`config.mk`:
```
export PLATFORM = ihp-sg13g2
export DESIGN_NAME = lms_sat_round_pipe
export DESIGN_NICKNAME = d
export VERILOG_FILES = /design/src/rtl/lms_fixed_pkg.sv /design/src/rtl/lms_sat_counter.sv /design/src/rtl/lms_sat_round_pipe.sv
export SDC_FILE = /design/constraint.sdc
export NUM_CORES = 1
export LEC_CHECK = 0
export BUFFER_PORTS_ARGS = -buffer_cell sg13g2_buf_4
export CAP_MARGIN = 20
export CORE_MARGIN = 20
export CORE_UTILIZATION = 46
export CTS_BUF_LIST = sg13g2_buf_8
export CTS_CLUSTER_DIAMETER = 80
export DETAILED_ROUTE_END_ITERATION = 8
export PLACE_DENSITY = 0.7
export SLEW_MARGIN = 20
export SYNTH_ARGS = -nofsm -noshare
export SYNTH_HDL_FRONTEND = slang
export SYNTH_SLANG_ARGS = --single-unit
export TNS_END_PERCENT = 5
```
`constraint.sdc`:
```
create_clock -name clk -period 3.2 [get_ports clk]
set_input_delay 0.64 -clock clk [delete_from_list [all_inputs] [get_ports clk]]
set_output_delay 0.64 -clock clk [all_outputs]
set_load 0.01 [all_outputs]
```
`src/rtl/lms_fixed_pkg.sv`:
```
// Shared fixed-point constants and helpers for the LMS narrowing datapath.
package lms_fixed_pkg;

    localparam logic ROUND_TRUNC   = 1'b0;
    localparam logic ROUND_HALF_UP = 1'b1;

    typedef enum logic [1:0] {
        SAT_NONE = 2'b00,
        SAT_LO   = 2'b01,
        SAT_HI   = 2'b10
    } sat_e;

    typedef struct packed {
        logic signed [63:0] max_v;
        logic signed [63:0] min_v;
    } sat_lim_t;

    // Output widths up to 63 bits are representable in the 64-bit limit fields.
    function automatic sat_lim_t sat_limits(input int out_w);
        sat_lim_t lim;
        lim.max_v = (64'sd1 <<< (out_w - 1)) - 64'sd1;
        lim.min_v = -(64'sd1 <<< (out_w - 1));
        return lim;
    endfunction

endpackage

```
`src/rtl/lms_sat_counter.sv`:
```
// Saturating event counter; clear has priority over increment.
module lms_sat_counter
    import lms_fixed_pkg::*;
#(
    parameter int CNT_W = 16
) (
    input  logic             clk,
    input  logic             rst,
    input  logic             inc,
    input  logic             clr,
    output logic [CNT_W-1:0] cnt
);

    logic [CNT_W-1:0] cnt_q;
    logic [CNT_W-1:0] cnt_d;

    always_comb begin
        cnt_d = cnt_q;
        if (clr) begin
            cnt_d = '0;
        end else if (inc && (cnt_q != '1)) begin
            cnt_d = cnt_q + 1'b1;
        end
    end

    always_ff @(posedge clk) begin
        if (rst) begin
            cnt_q <= '0;
        end else begin
            cnt_q <= cnt_d;
        end
    end

    assign cnt = cnt_q;

endmodule

```
`src/rtl/lms_sat_round_pipe.sv`:
```
// Two-stage narrowing stage: shift/round into IN_W+1 bits, then signed clamp to OUT_W,
// with valid/ready flow control and saturation statistics.
module lms_sat_round_pipe
    import lms_fixed_pkg::*;
#(
    parameter int IN_W  = 32,
    parameter int OUT_W = 16,
    parameter int SHIFT = 0,
    parameter int CNT_W = 16
) (
    input  logic             clk,
    input  logic             rst,
    input  logic             en,
    input  logic             round_mode,
    input  logic             in_valid,
    output logic             in_ready,
    input  logic [IN_W-1:0]  in_data,
    output logic             out_valid,
    input  logic             out_ready,
    output logic [OUT_W-1:0] out_data,
    output logic [1:0]       out_sat,
    input  logic             clr_stats,
    output logic [CNT_W-1:0] sat_hi_cnt,
    output logic [CNT_W-1:0] sat_lo_cnt,
    output logic             sat_sticky
);

    localparam int                  RND_POS = (SHIFT > 0) ? SHIFT - 1 : 0;
    localparam logic [IN_W:0]       RND_INC = (SHIFT > 0) ? ((IN_W + 1)'(1) << RND_POS) : '0;
    localparam sat_lim_t            LIM     = sat_limits(OUT_W);
    localparam logic signed [IN_W:0] MAX_V  = (IN_W + 1)'(LIM.max_v);
    localparam logic signed [IN_W:0] MIN_V  = (IN_W + 1)'(LIM.min_v);

    logic                    adv;
    logic [IN_W:0]           rnd_sum;
    logic                    s1_valid_q, s1_valid_d;
    logic signed [IN_W:0]    s1_data_q, s1_data_d;
    logic                    out_valid_q, out_valid_d;
    logic [OUT_W-1:0]        out_data_q, out_data_d;
    sat_e                    out_sat_q, out_sat_d;
    logic                    sticky_q, sticky_d;
    logic                    out_xfer;
    logic                    hi_evt;
    logic                    lo_evt;

    assign adv      = en && (!out_valid_q || out_ready);
    assign in_ready = adv;

    // The extra top bit keeps the rounding increment from wrapping at full scale.
    always_comb begin
        rnd_sum = {in_data[IN_W-1], in_data};
        if (round_mode == ROUND_HALF_UP) begin
            rnd_sum = rnd_sum + RND_INC;
        end
        s1_valid_d = s1_valid_q;
        s1_data_d  = s1_data_q;
        if (adv) begin
            s1_valid_d = in_valid;
            if (in_valid) begin
                s1_data_d = $signed(rnd_sum) >>> SHIFT;
            end
        end
    end

    always_comb begin
        out_valid_d = out_valid_q;
        out_data_d  = out_data_q;
        out_sat_d   = out_sat_q;
        if (adv) begin
            out_valid_d = s1_valid_q;
            if (s1_valid_q) begin
                if (s1_data_q > MAX_V) begin
                    out_data_d = MAX_V[OUT_W-1:0];
                    out_sat_d  = SAT_HI;
                end else if (s1_data_q < MIN_V) begin
                    out_data_d = MIN_V[OUT_W-1:0];
                    out_sat_d  = SAT_LO;
                end else begin
                    out_data_d = s1_data_q[OUT_W-1:0];
                    out_sat_d  = SAT_NONE;
                end
            end
        end
    end

    assign out_xfer = out_valid_q && adv;
    assign hi_evt   = out_xfer && (out_sat_q == SAT_HI);
    assign lo_evt   = out_xfer && (out_sat_q == SAT_LO);

    always_comb begin
        sticky_d = sticky_q;
        if (clr_stats) begin
            sticky_d = 1'b0;
        end else if (hi_evt || lo_evt) begin
            sticky_d = 1'b1;
        end
    end

    always_ff @(posedge clk) begin
        if (rst) begin
            s1_valid_q  <= 1'b0;
            s1_data_q   <= '0;
            out_valid_q <= 1'b0;
            out_data_q  <= '0;
            out_sat_q   <= SAT_NONE;
            sticky_q    <= 1'b0;
        end else begin
            s1_valid_q  <= s1_valid_d;
            s1_data_q   <= s1_data_d;
            out_valid_q <= out_valid_d;
            out_data_q  <= out_data_d;
            out_sat_q   <= out_sat_d;
            sticky_q    <= sticky_d;
        end
    end

    lms_sat_counter #(.CNT_W(CNT_W)) u_hi_cnt (
        .clk (clk),
        .rst (rst),
        .inc (hi_evt),
        .clr (clr_stats),
        .cnt (sat_hi_cnt)
    );

    lms_sat_counter #(.CNT_W(CNT_W)) u_lo_cnt (
        .clk (clk),
        .rst (rst),
        .inc (lo_evt),
        .clr (clr_stats),
        .cnt (sat_lo_cnt)
    );

    assign out_valid  = out_valid_q;
    assign out_data   = out_data_q;
    assign out_sat    = out_sat_q;
    assign sat_sticky = sticky_q;

endmodule

```
==> results summary, run 1 <==
The run finished, with violations left. The final reports fail on fanout limit. The floorplan step defined a core boundary enclosing 0.0153 sq mm. The mean instance size in the synthesized netlist is 16.9 sq um. The routed length per placed instance came out at 21.4 um. The measured slew at the worst slew-check pin came out at 0.343 ns. The post-route cell area is 0.00979 sq mm. The floorplan step defined a die boundary enclosing 0.0279 sq mm. The cell that appears most often on the critical path is sg13g2_buf_4.

The number of setup violations in the final report is 0. The path with the worst hold slack has its endpoint at s1_data_q[3]. Setup slack on the worst reg-to-reg path comes out at 1.74 ns. The count of distinct cell types in the synthesized netlist came out at 31. In the final routing, the length of wire on Metal2 measures 7460 um. The number of hold buffers added after CTS is 0.

The leakage dissipation came out at 405 nW. The utilization after layout came out at 63.8%. The ratio of cells with drive above 1 in the final layout came out at 17.5%. The delay of the slowest critical-path stage came out at 0.20 ns. Across the placement rows, the number of tap cells is 0. The die height is 167 um. For the worst setup path, the data arrival time is 1.12 ns.

The count of cells resized by post-cts repair came out at 0. Measured in cells, the most critical reg-to-reg path has a length of 8. The routed design uses 6160 um of Metal3 wire. By area the synthesized netlist is led by sg13g2_dfrbpq_1 (56%), sg13g2_nand2_1 (9.0%), sg13g2_a21oi_1 (7.8%), sg13g2_a221oi_1 (3.3%), sg13g2_nor2_1 (2.7%). Summing all placed instances gives a cell area of 0.00932 sq mm. The ratio of final minimum period to clock period came out at 55.1%. The area share of the largest cell type after synthesis is 56.0%.

The total half-perimeter wirelength after legalization and detailed placement came out at 11100 um. The required time of the critical path is 2.56 ns. The initial utilization of the core area, before any placement, comes to 48.5%.

The first-pass GRT wire length came out at 22300 um. Across the run, the number of max-cap violations was 0. STA classifies the critical path startpoint as an input pin. Final hold analysis gives a worst-case slack of 0.301 ns.

The Metal4 wire length came out at 209 um. The CTS tree is built. Entering global routing, the biggest net connects 17 pins. The worst setup path is captured at an output port. The shortest period the worst path allows came out at 1.76 ns.

The sequential fraction of the synthesis area is 56.0%. The kind of path behind the tightest hold check is reg -> reg. The Yosys warning count is 1.

The post-CTS setup-driven buffer insertion count is 0. The cell sitting at the root of the clock tree is a sg13g2_buf_8. After detailed routing, the number of vias per cell comes to 5.38. Routability-driven placement finished with a final weighted congestion of 0.521. The initial antenna violation count was 0. The count of boundary I/O pins is 92. The number of max-fanout violations in the final report was 1. The cell family contributing the most delay on the critical path is simple AND/OR/NAND/NOR gates. Between clock sinks in the finished design, the worst skew comes to 0.00357 ns. The critical-path maximum fanout is 7. The via count of the routed design is 3467. The total inserted antenna cells is 0. The layout-stage area growth over the synthesis result is 31.6%. In this run the cell area of the synthesized design comes to 0.00744 sq mm.

The net count of the finished layout is 675. The cell area power density came out at 232 mW/mm^2. The number of cells produced by synthesis came out at 441. Adding up every negative setup slack in the final design gives 0 ns. The clock-pin slew on the worst setup and hold paths is 0.03 ns. The number of synthesized register bits is 85. The floorplan step set the die width to 167 um.

The final layout contains routed wiring with a total length of 13800 um. Setup repair after global routing left no endpoint under its margin. The number of cells on the worst hold path came out at 2. The via count of the first global-routing pass came out at 3534. The normalized max-slew margin is 86.3%. The remaining routing DRC violations is 0. The worst register-to-register path ends at out_data[5]. The launch point of the worst reg-to-reg path is out_valid. The total overflow left after global routing is 0. sg13g2_nand2_1 is the most common cell in the netlist. The critical path contains buffers and inverters numbering 2 combined. The number of clock sinks is 85. The number of clock buffers inserted by TritonCTS is 17. The buffer depth of the longest clock path came out at 2. The count of input and output buffers came out at 90.

The fmax is 567 MHz. The total global routing track utilization came out at 6.87%. The count of endpoints failing hold in the final timing report came out at 0. The DRC marker count from the first detailed-route iteration came out at 221. At the later pin of the worst-skew pair, clock insertion delay measures 0.23 ns. The signal on the critical path passes through buf_4 -> nand2b_1 -> and2_1 -> buf_4. The commonest cells after synthesis are sg13g2_nand2_1 (92), sg13g2_dfrbpq_1 (85), sg13g2_a21oi_1 (64). The startpoint identified for the worst hold timing path is s1_data_q[3]. The critical path is of the in -> out type. The most instantiated flip-flop cell in the synthesis netlist is sg13g2_dfrbpq_1. The final-report max-slew violation count came to 0. The cell taking the most area after synthesis is sg13g2_dfrbpq_1.

The count of nets left with antenna violations once routing finished came out at 0. The H-tree generated during clock tree synthesis spans 4 levels. The worst-case IR drop observed on VDD is 0.00453 V. The number of stages on the worst setup path came out at 4.

The detailed-routing iteration count for the pre-antenna-repair pass is 4. The largest individual stage delay along the critical path comes from the cell sg13g2_and2_1. After floorplanning, the core was divided into 32 placement rows.
how the worst max path moves through the flow:
stage | startpoint | to | slack [ns]
final | out_ready | in_ready | 1.44
after global routing | out_ready | out_data[5] | 1.40
after CTS | out_ready | in_ready | 1.44
after detailed placement | out_ready | out_data[5] | 1.26
after global placement | out_ready | out_data[5] | 1.29
after floorplan | out_ready | out_data[10] | 1.67
worst reg2reg max path: cells and delay by family, from the launching register on:
kind            cells  stage delay [ns]
buf+inv             3             0.56
compound gates      1             0.16
simple gates        4             0.38
flops               1             0.22
power by group:
group / total [mW] / internal [mW] / switching, mW
clock: 0.675 / 0.397 / 0.278
combinational: 0.116 / 0.0518 / 0.0640
sequential: 1.48 / 1.47 / 0.0123
total: 2.27 / 1.92 / 0.354
per-stage QoR:
stage	power, mW	std cells	setup slack (ns)
3_3_place_gp	1.61	617	1.29
3_5_place_dp	1.61	617	1.26
2_1_floorplan	1.56	525	1.67
5_1_grt	2.35	645	1.40
6_report	2.27	645	1.44
4_1_cts	2.29	645	1.44
final cells by class:
class                           count  area [sq um]
Tie cell                           85           617
Fill cell                         767          5540
Timing Repair Buffer              118          1510
Inverter                           10          54.4
Clock inverter                     11          59.9
Multi-Input combinational cell    319          2980
Clock buffer                       17           401
Sequential cell                    85          4160
placed cells by master, fill, tap and decap left out, types with 4 or more instances in the layout:
cell type,netlist,final
sg13g2_a21oi_1,64,64
sg13g2_a221oi_1,17,17
sg13g2_and2_1,11,11
sg13g2_and3_1,4,4
sg13g2_and4_1,5,5
sg13g2_buf_1,18,27
sg13g2_buf_4,3,90
sg13g2_buf_8,1,17
sg13g2_dfrbpq_1,85,85
sg13g2_inv_1,10,21
sg13g2_nand2_1,92,92
sg13g2_nand2b_1,7,7
sg13g2_nand3_1,13,13
sg13g2_nand4_1,14,14
sg13g2_nor2_1,28,28
sg13g2_nor2b_1,4,4
sg13g2_nor3_1,13,13
sg13g2_nor4_1,12,12
sg13g2_o21ai_1,9,9
sg13g2_tiehi,1,85
sg13g2_xnor2_1,7,7
per-layer routing:
layer	global-route usage (%)	vias up	share of wire, %
Metal1	-	1924	-
Metal5	0	-	0
Metal4	0	0	1.5
Metal3	10.9	55	45
Metal2	17.4	1488	54
kinds of logic after synthesis:
logic type	count (synthesis)	share of synthesized area, %
and+or+nand+nor	216	25.2
muxes	2	0.488
other	1	0.0976
DFF	85	56.0
AOI/OAI and AO/OA	91	12.4
xor gates and xnor gates	10	1.95
buffers and inverters	36	3.88
registers in the layout (all words and copies together), names as in the netlist:
| signal | count |
|---|---|
| out_data | 16 |
| out_sat | 2 |
| out_valid | 1 |
| s1_data_q | 32 |
| s1_valid_q | 1 |
| sat_sticky | 1 |
| u_hi_cnt.cnt | 16 |
| u_lo_cnt.cnt | 16 |
No activity file was read; power rests on OpenSTA's default activity.
==> run 2: changes to the inputs <==
clock period = 1.8 ns   (was 3.2 ns; I/O delays follow)
==> results summary, run 2 (synthesized netlist as in run 1, its figures left out) <==
The most frequent standard cell in the layout excluding fill and tap cells is sg13g2_nand2_1. Power spread over the standard cell area amounts to 410 mW/mm^2. Measured along the x axis, the die boundary spans 167 um. The post-route cell area is 0.00984 sq mm. Compared with the post-synthesis result, the final layout area differs by 32.3%. The worst clock skew came out at 0.00417 ns. The number of antenna diodes in the final layout is 0. The path class of the tightest hold or removal check is reg -> reg. The die height is 167 um. The worst-case hold slack is 0.299 ns. The register with the most flip-flops in the layout has 32 of them.

Of all nets on the critical path, the largest fanout is 7. The capturing instance or port of the critical path is u_lo_cnt.cnt[1]. Together, buffers and inverters on the worst path number 0. The final-report max-slew violation count came out at 0. Adding up every negative setup slack in the final design gives 0 ns.

The top cell family by delay on the critical path is simple AND/OR/NAND/NOR gates. In this run the register-to-register setup slack is 0.47 ns. The required time of the critical path came out at 1.89 ns. The wire length on Metal3 came out at 6140 um. For the worst setup path, the data arrival time is 1.42 ns. The checks that failed: fanout limit. The count of endpoints failing hold in the final timing report was 0. The measured slew at the worst slew-check pin is 0.338 ns. The number of clock buffers inserted by TritonCTS is 17. In this run the critical register-to-register path is captured at u_lo_cnt.cnt[1]. The shortest period the worst path allows is 1.33 ns. The completed layout was analyzed and its total power is 4.04 mW. The die covers 0.0279 sq mm.

For this design, the slowest cell found on the critical path is sg13g2_nand4_1. Timing analysis after detailed placement gives a worst setup slack of 0.271 ns. TritonCTS built the clock tree. Headroom to the max-slew limit came out at 86.5%. The ratio of cells with drive above 1 in the final layout came out at 17.3%.

The worst register-to-register path begins at u_lo_cnt.cnt[8]. The Metal4 wire length came out at 323 um. The final setup slack of the worst path came out at 0.466 ns. Clock-pin slew was measured on the worst setup and hold paths at 0.03 ns. In this run, placement finished with an instance count of 624. The global route total overflow is 0. In this run the clock root is driven by a sg13g2_buf_8.

The ratio of final minimum period to clock period came out at 74.1%. Counting every sink on the clock net gives 85. s1_data_q holds more flip-flops than any other register. Entering global routing, the biggest net connects 17 pins. Cells fill 64.2% of the core in the end. The count of input and output buffers is 90. The number of standard cells in the final layout excluding fillers is 652. The fmax came out at 750 MHz.

The cell depth of the worst flop-to-flop path is 5. STA classifies the critical path endpoint as a flop. The tap cell count came out at 0. The first global-routing pass estimated 22800 um of wire. The count of boundary I/O pins is 92. The weighted congestion reported at the end of routability-driven placement came out at 0.520.

The final route contains 3515 vias. The post-CTS setup-driven buffer insertion count came out at 0. Setup repair after global routing left no endpoint under its margin. The via count of the first global-routing pass came to 3735. In this run the worst setup path begins at u_lo_cnt.cnt[8]. The number of hold buffers added after CTS is 0. The delay of the slowest critical-path stage came out at 0.32 ns. The number of antenna-violating nets in the routed design came out at 0. The leakage dissipation came out at 398 nW. The setup path with the least slack is of type reg -> reg. The total half-perimeter wirelength after legalization and detailed placement is 11400 um. The count of nets after finishing came out at 682. The maximum level of the CTS H-tree is 4. The maximum VDD drop is 0.00879 V.

The buffer depth of the longest clock path came out at 2. After floorplanning, the core was divided into 32 placement rows. After detailed routing, the number of remaining DRC violations is 0. In the layout the commonest cells are sg13g2_nand2_1 (92), sg13g2_buf_4 (90), sg13g2_dfrbpq_1 (85), sg13g2_tiehi (85), sg13g2_a21oi_1 (64).

Once the floorplan was initialized, standard cells occupied 48.5% of the core. After filler insertion, the fill cell instance count of the layout stands at 797. Summing all placed instances gives a cell area of 0.00938 sq mm. The placeable core region came out at 0.0153 sq mm. The number of maximum-capacitance violations came out at 0. The DRC marker count from the first detailed-route iteration came out at 218.

The run finished, with violations left. The number of max-fanout violations in the final report came out at 1. The routed length per placed instance came out at 21.6 um.

The insertion delay of the later-clocked pin in the worst-skew pair came out at 0.22 ns. Summed over all layers, the routed wires come to 14100 um. The wire length on Metal2 is 7650 um. STA classifies the critical path startpoint as a flop. Counting buffers and inverters, the worst setup path is 5 cells deep. The initial antenna violation count is 0. The detailed-routing iteration count for the pre-antenna-repair pass is 4.

The number of gates resized after CTS was 0. The via density per instance is 5.39. Global routing consumed, over all layers together, 6.98% of the routing resources.

Setup violations remaining at the end of the flow were counted as 0. The critical path goes through and4_1 -> nand4_1 -> nor2_1 -> a21oi_1 -> nor3_1.
==> run 2: worst reg2reg max path, stage delays in order (launching register included) <==
cell and delay (ns):
sg13g2_dfrbpq_1 0.26, sg13g2_and4_1 0.21, sg13g2_nand4_1 0.32, sg13g2_nor2_1 0.20, sg13g2_a21oi_1 0.11, sg13g2_nor3_1 0.11
==> run 2: worst min path at each step <==
stage / start / slack, ns / end / depth (start not counted)
floorplan: s1_data_q[0] / 0.28 / s1_data_q[0] / 2
global placement: s1_data_q[13] / 0.29 / s1_data_q[13] / 2
detailed placement: s1_data_q[13] / 0.29 / s1_data_q[13] / 2
CTS: in_data[18] / 0.29 / s1_data_q[18] / 3
global route: in_data[19] / 0.29 / s1_data_q[19] / 3
finish: s1_data_q[3] / 0.30 / s1_data_q[3] / 2
==> run 2: layout make-up <==
cell class              count  area, sq um  share of cell area (%)
flip-flops and latches     85         4160                    42.3
multi-input cells         319         2980                    30.3
repair buffers            125         1560                    15.9
tie cells                  85          617                    6.27
clock buffers              17          401                    4.08
clock inverters            11         59.9                   0.609
inverters                  10         54.4                   0.553
==> run 2: power by group <==
part	switching (mW)	internal [mW]	total [mW]
logic	0.113	0.0944	0.208
clock network	0.485	0.705	1.19
registers	0.0221	2.62	2.64
total	0.621	3.42	4.04
==> run 2: metal layers <==
layer   GRT usage, %  vias up  share of wire (%)
Metal1             -     1940                  -
Metal2          17.6     1516                 54
Metal4        0.0160        0                2.3
Metal5             0        -                  0
Metal3          11.1       59                 44
==> run 3: changes to the inputs <==
PLACE_DENSITY = 0.73   (was 0.7)
clock period = 1.2 ns   (was 1.8 ns; I/O delays follow)
==> results summary, run 3 (synthesized netlist as in run 1, its figures left out) <==
The global route total overflow is 0. The buffer and inverter count on the worst path came out at 0. Fill cells in the final layout number 753. The total half-perimeter wirelength after legalization and detailed placement came out at 11800 um. The register with the most flip-flops is s1_data_q.

The fmax is 876 MHz. Leaving out fill and tap cells, the most frequent cell in the layout is sg13g2_buf_4. The weighted congestion reported at the end of routability-driven placement came out at 0.527. The cell depth of the worst flop-to-flop path is 5. The kind of path behind the tightest hold check is in -> reg. The critical-path maximum fanout is 4. Dividing the detail-routed via count by the number of cells gives 5.26. The worst hold path passes through 3 cells. STA classifies the critical path endpoint as a flop. The total global routing track utilization came out at 7.15%. Wires add up to 14600 um. Including well taps, the total number of placed cells is 658. The die height is 167 um.

The normalized max-slew margin came out at 87.9%. The pin count of the biggest net entering global routing came out at 17. The number of max-fanout violations in the final report came to 1. The placeable core region is 0.0153 sq mm. The required time of the critical path came out at 1.31 ns. The die covers 0.0279 sq mm. The via count of the first global-routing pass was 3739. The critical path arrival is 1.25 ns. STA classifies the critical path startpoint as a flop.

The longest clock path from root to sink contains 2 buffers. The H-tree generated during clock tree synthesis spans 4 levels. The final-report max-slew violation count came out at 0.

The design draws 6.11 mW. At the pin with the least slew margin, the transition time is 0.302 ns. The routed layout has 3630 vias. The checks that failed: fanout limit. The ratio of cells with drive above 1 in the final layout is 20.1%. The worst clock skew came out at 0.00302 ns. The total inserted antenna cells came out at 0.

The clock-pin slew on the worst setup and hold paths is 0.03 ns. The initial standard-cell utilization of the core is 48.5%. TritonCTS built the clock tree. On the critical path, the stage with the largest delay is an instance of sg13g2_o21ai_1. Setup violations remaining at the end of the flow were counted as 0. The remaining routing DRC violations came out at 0. In this run the power density over the cells is 593 mW/mm^2.

The startpoint identified for the worst register-to-register timing path is u_lo_cnt.cnt[6]. The top cell family by delay on the critical path is simple AND/OR/NAND/NOR gates. The shortest period the worst path allows is 1.14 ns.

Summed over all failing endpoints, the final setup total negative slack is 0 ns. The destination of the worst register-to-register timing path is u_lo_cnt.cnt[6]. The type of the worst setup path is reg -> reg.

The maximum VDD drop came out at 0.00890 V. The layout-stage area growth over the synthesis result came out at 38.4%. The detailed-routing iteration count for the pre-antenna-repair pass is 4. The worst hold path terminates at s1_data_q[2].

The ratio of final minimum period to clock period came out at 95.2%. The insertion delay of the later-clocked pin in the worst-skew pair is 0.23 ns. The root cell of the clock tree is sg13g2_buf_8.

The flow ran to the end, but the final reports show violations. The routed length per placed instance is 21.2 um. Setup repair after global routing could not meet its margin everywhere. On the worst path, the slowest cell contributes a delay of 0.23 ns. The flip-flop count of the largest register after layout is 32. The count of nets after finishing came out at 720. Buffers inserted during clock tree synthesis total 17.

At the end of the flow the core is filled with cells to 67.2%. Max-cap violations in this run came to 0. The flow inserted 0 tap cells.

In the layout the commonest cells are sg13g2_buf_4 (98), sg13g2_nand2_1 (92), sg13g2_tiehi (85). The DRC marker count from the first detailed-route iteration is 140. The slack of the worst reg-to-reg path is 0.06 ns.

The count of endpoints failing hold in the final timing report is 0. The number of antenna-violating nets in the routed design is 0. The first-pass GRT wire length came out at 23400 um. Hold is met by 0.179 ns. The number of rows in the core area is 32. The number of clock sinks came out at 85. The finished layout holds 690 standard cells, fillers aside. The count of buffers added on input and output ports is 90. In this run the most critical hold path is launched from in_data[2]. The signal on the critical path passes through and4_1 -> nand4_1 -> o21ai_1 -> or3_1 -> a21oi_1.

In this run the horizontal extent of the chip is 167 um. The initial antenna violation count came out at 0. During I/O placement, the number of pins put on the boundary was 92. The leakage dissipation came out at 377 nW.
==> run 3: cell types whose count changed in the layout (fill, tap and decap cells not counted), sizes merged <==
cell  previous run  this run
buf            142       180
==> run 3: per-stage QoR <==
step | setup WS (ns) | area, sq um
2_1_floorplan | 0.0693 | 8050
3_3_place_gp | -0.00904 | 9780
3_5_place_dp | -0.0361 | 9780
4_1_cts | 0.00951 | 10200
5_1_grt | -0.0319 | 10300
6_report | 0.0580 | 10300
==> run 3: layout make-up <==
| class | count | area (sq um) | share of cell area [%] |
|---|---|---|---|
| inverters | 10 | 54.4 | 0.529 |
| tie cells | 85 | 617 | 5.99 |
| flip-flops and latches | 85 | 4170 | 40.5 |
| repair buffers | 163 | 2000 | 19.5 |
| clock buffers | 17 | 401 | 3.90 |
| clock inverters | 11 | 59.9 | 0.582 |
| multi-input cells | 319 | 2990 | 29.0 |
==> run 3: worst max-delay path by stage <==
stage                        to       startpoint  cells past startpoint  slack (ns)
4_1_cts        u_hi_cnt.cnt[13]  u_hi_cnt.cnt[6]                      6        0.01
3_5_place_dp   u_lo_cnt.cnt[13]               en                      6       -0.04
2_1_floorplan      out_data[10]        out_ready                      9        0.07
5_1_grt             out_data[8]    s1_data_q[30]                      5       -0.03
3_3_place_gp   u_hi_cnt.cnt[12]               en                      6      -0.009
6_report        u_lo_cnt.cnt[6]  u_lo_cnt.cnt[6]                      5        0.06
==> run 3: routing by layer <==
| layer | vias up | wire [um] | share of wire [%] | track usage [%] |
|---|---|---|---|---|
| Metal5 | - | 0 | 0 | 0 |
| Metal4 | 0 | 190 | 1.3 | 0.0799 |
| Metal3 | 43 | 6150 | 42 | 10.8 |
| Metal2 | 1573 | 8270 | 57 | 18.7 |
| Metal1 | 2014 | - | - | - |
==> run 3: power breakdown <==
group | switching, mW | total [mW] | internal (mW)
registers | 0.0335 | 3.96 | 3.93
logic | 0.177 | 0.344 | 0.167
clock network | 0.747 | 1.81 | 1.06
total | 0.957 | 6.11 | 5.15
==> run 3: timing repair <==
item,4_1_cts,5_1_grt
gates resized for setup,0,7
hold buffers,0,0
setup endpoints to repair,0,37
setup buffers,0,4
==> run 3: worst min-delay path: cells and delay by family <==
family	cells	cell delay [ns]
AOI/OAI and AO/OA	1	0.04
buffers and inverters	1	0.06
and+or+nand+nor	1	0.03
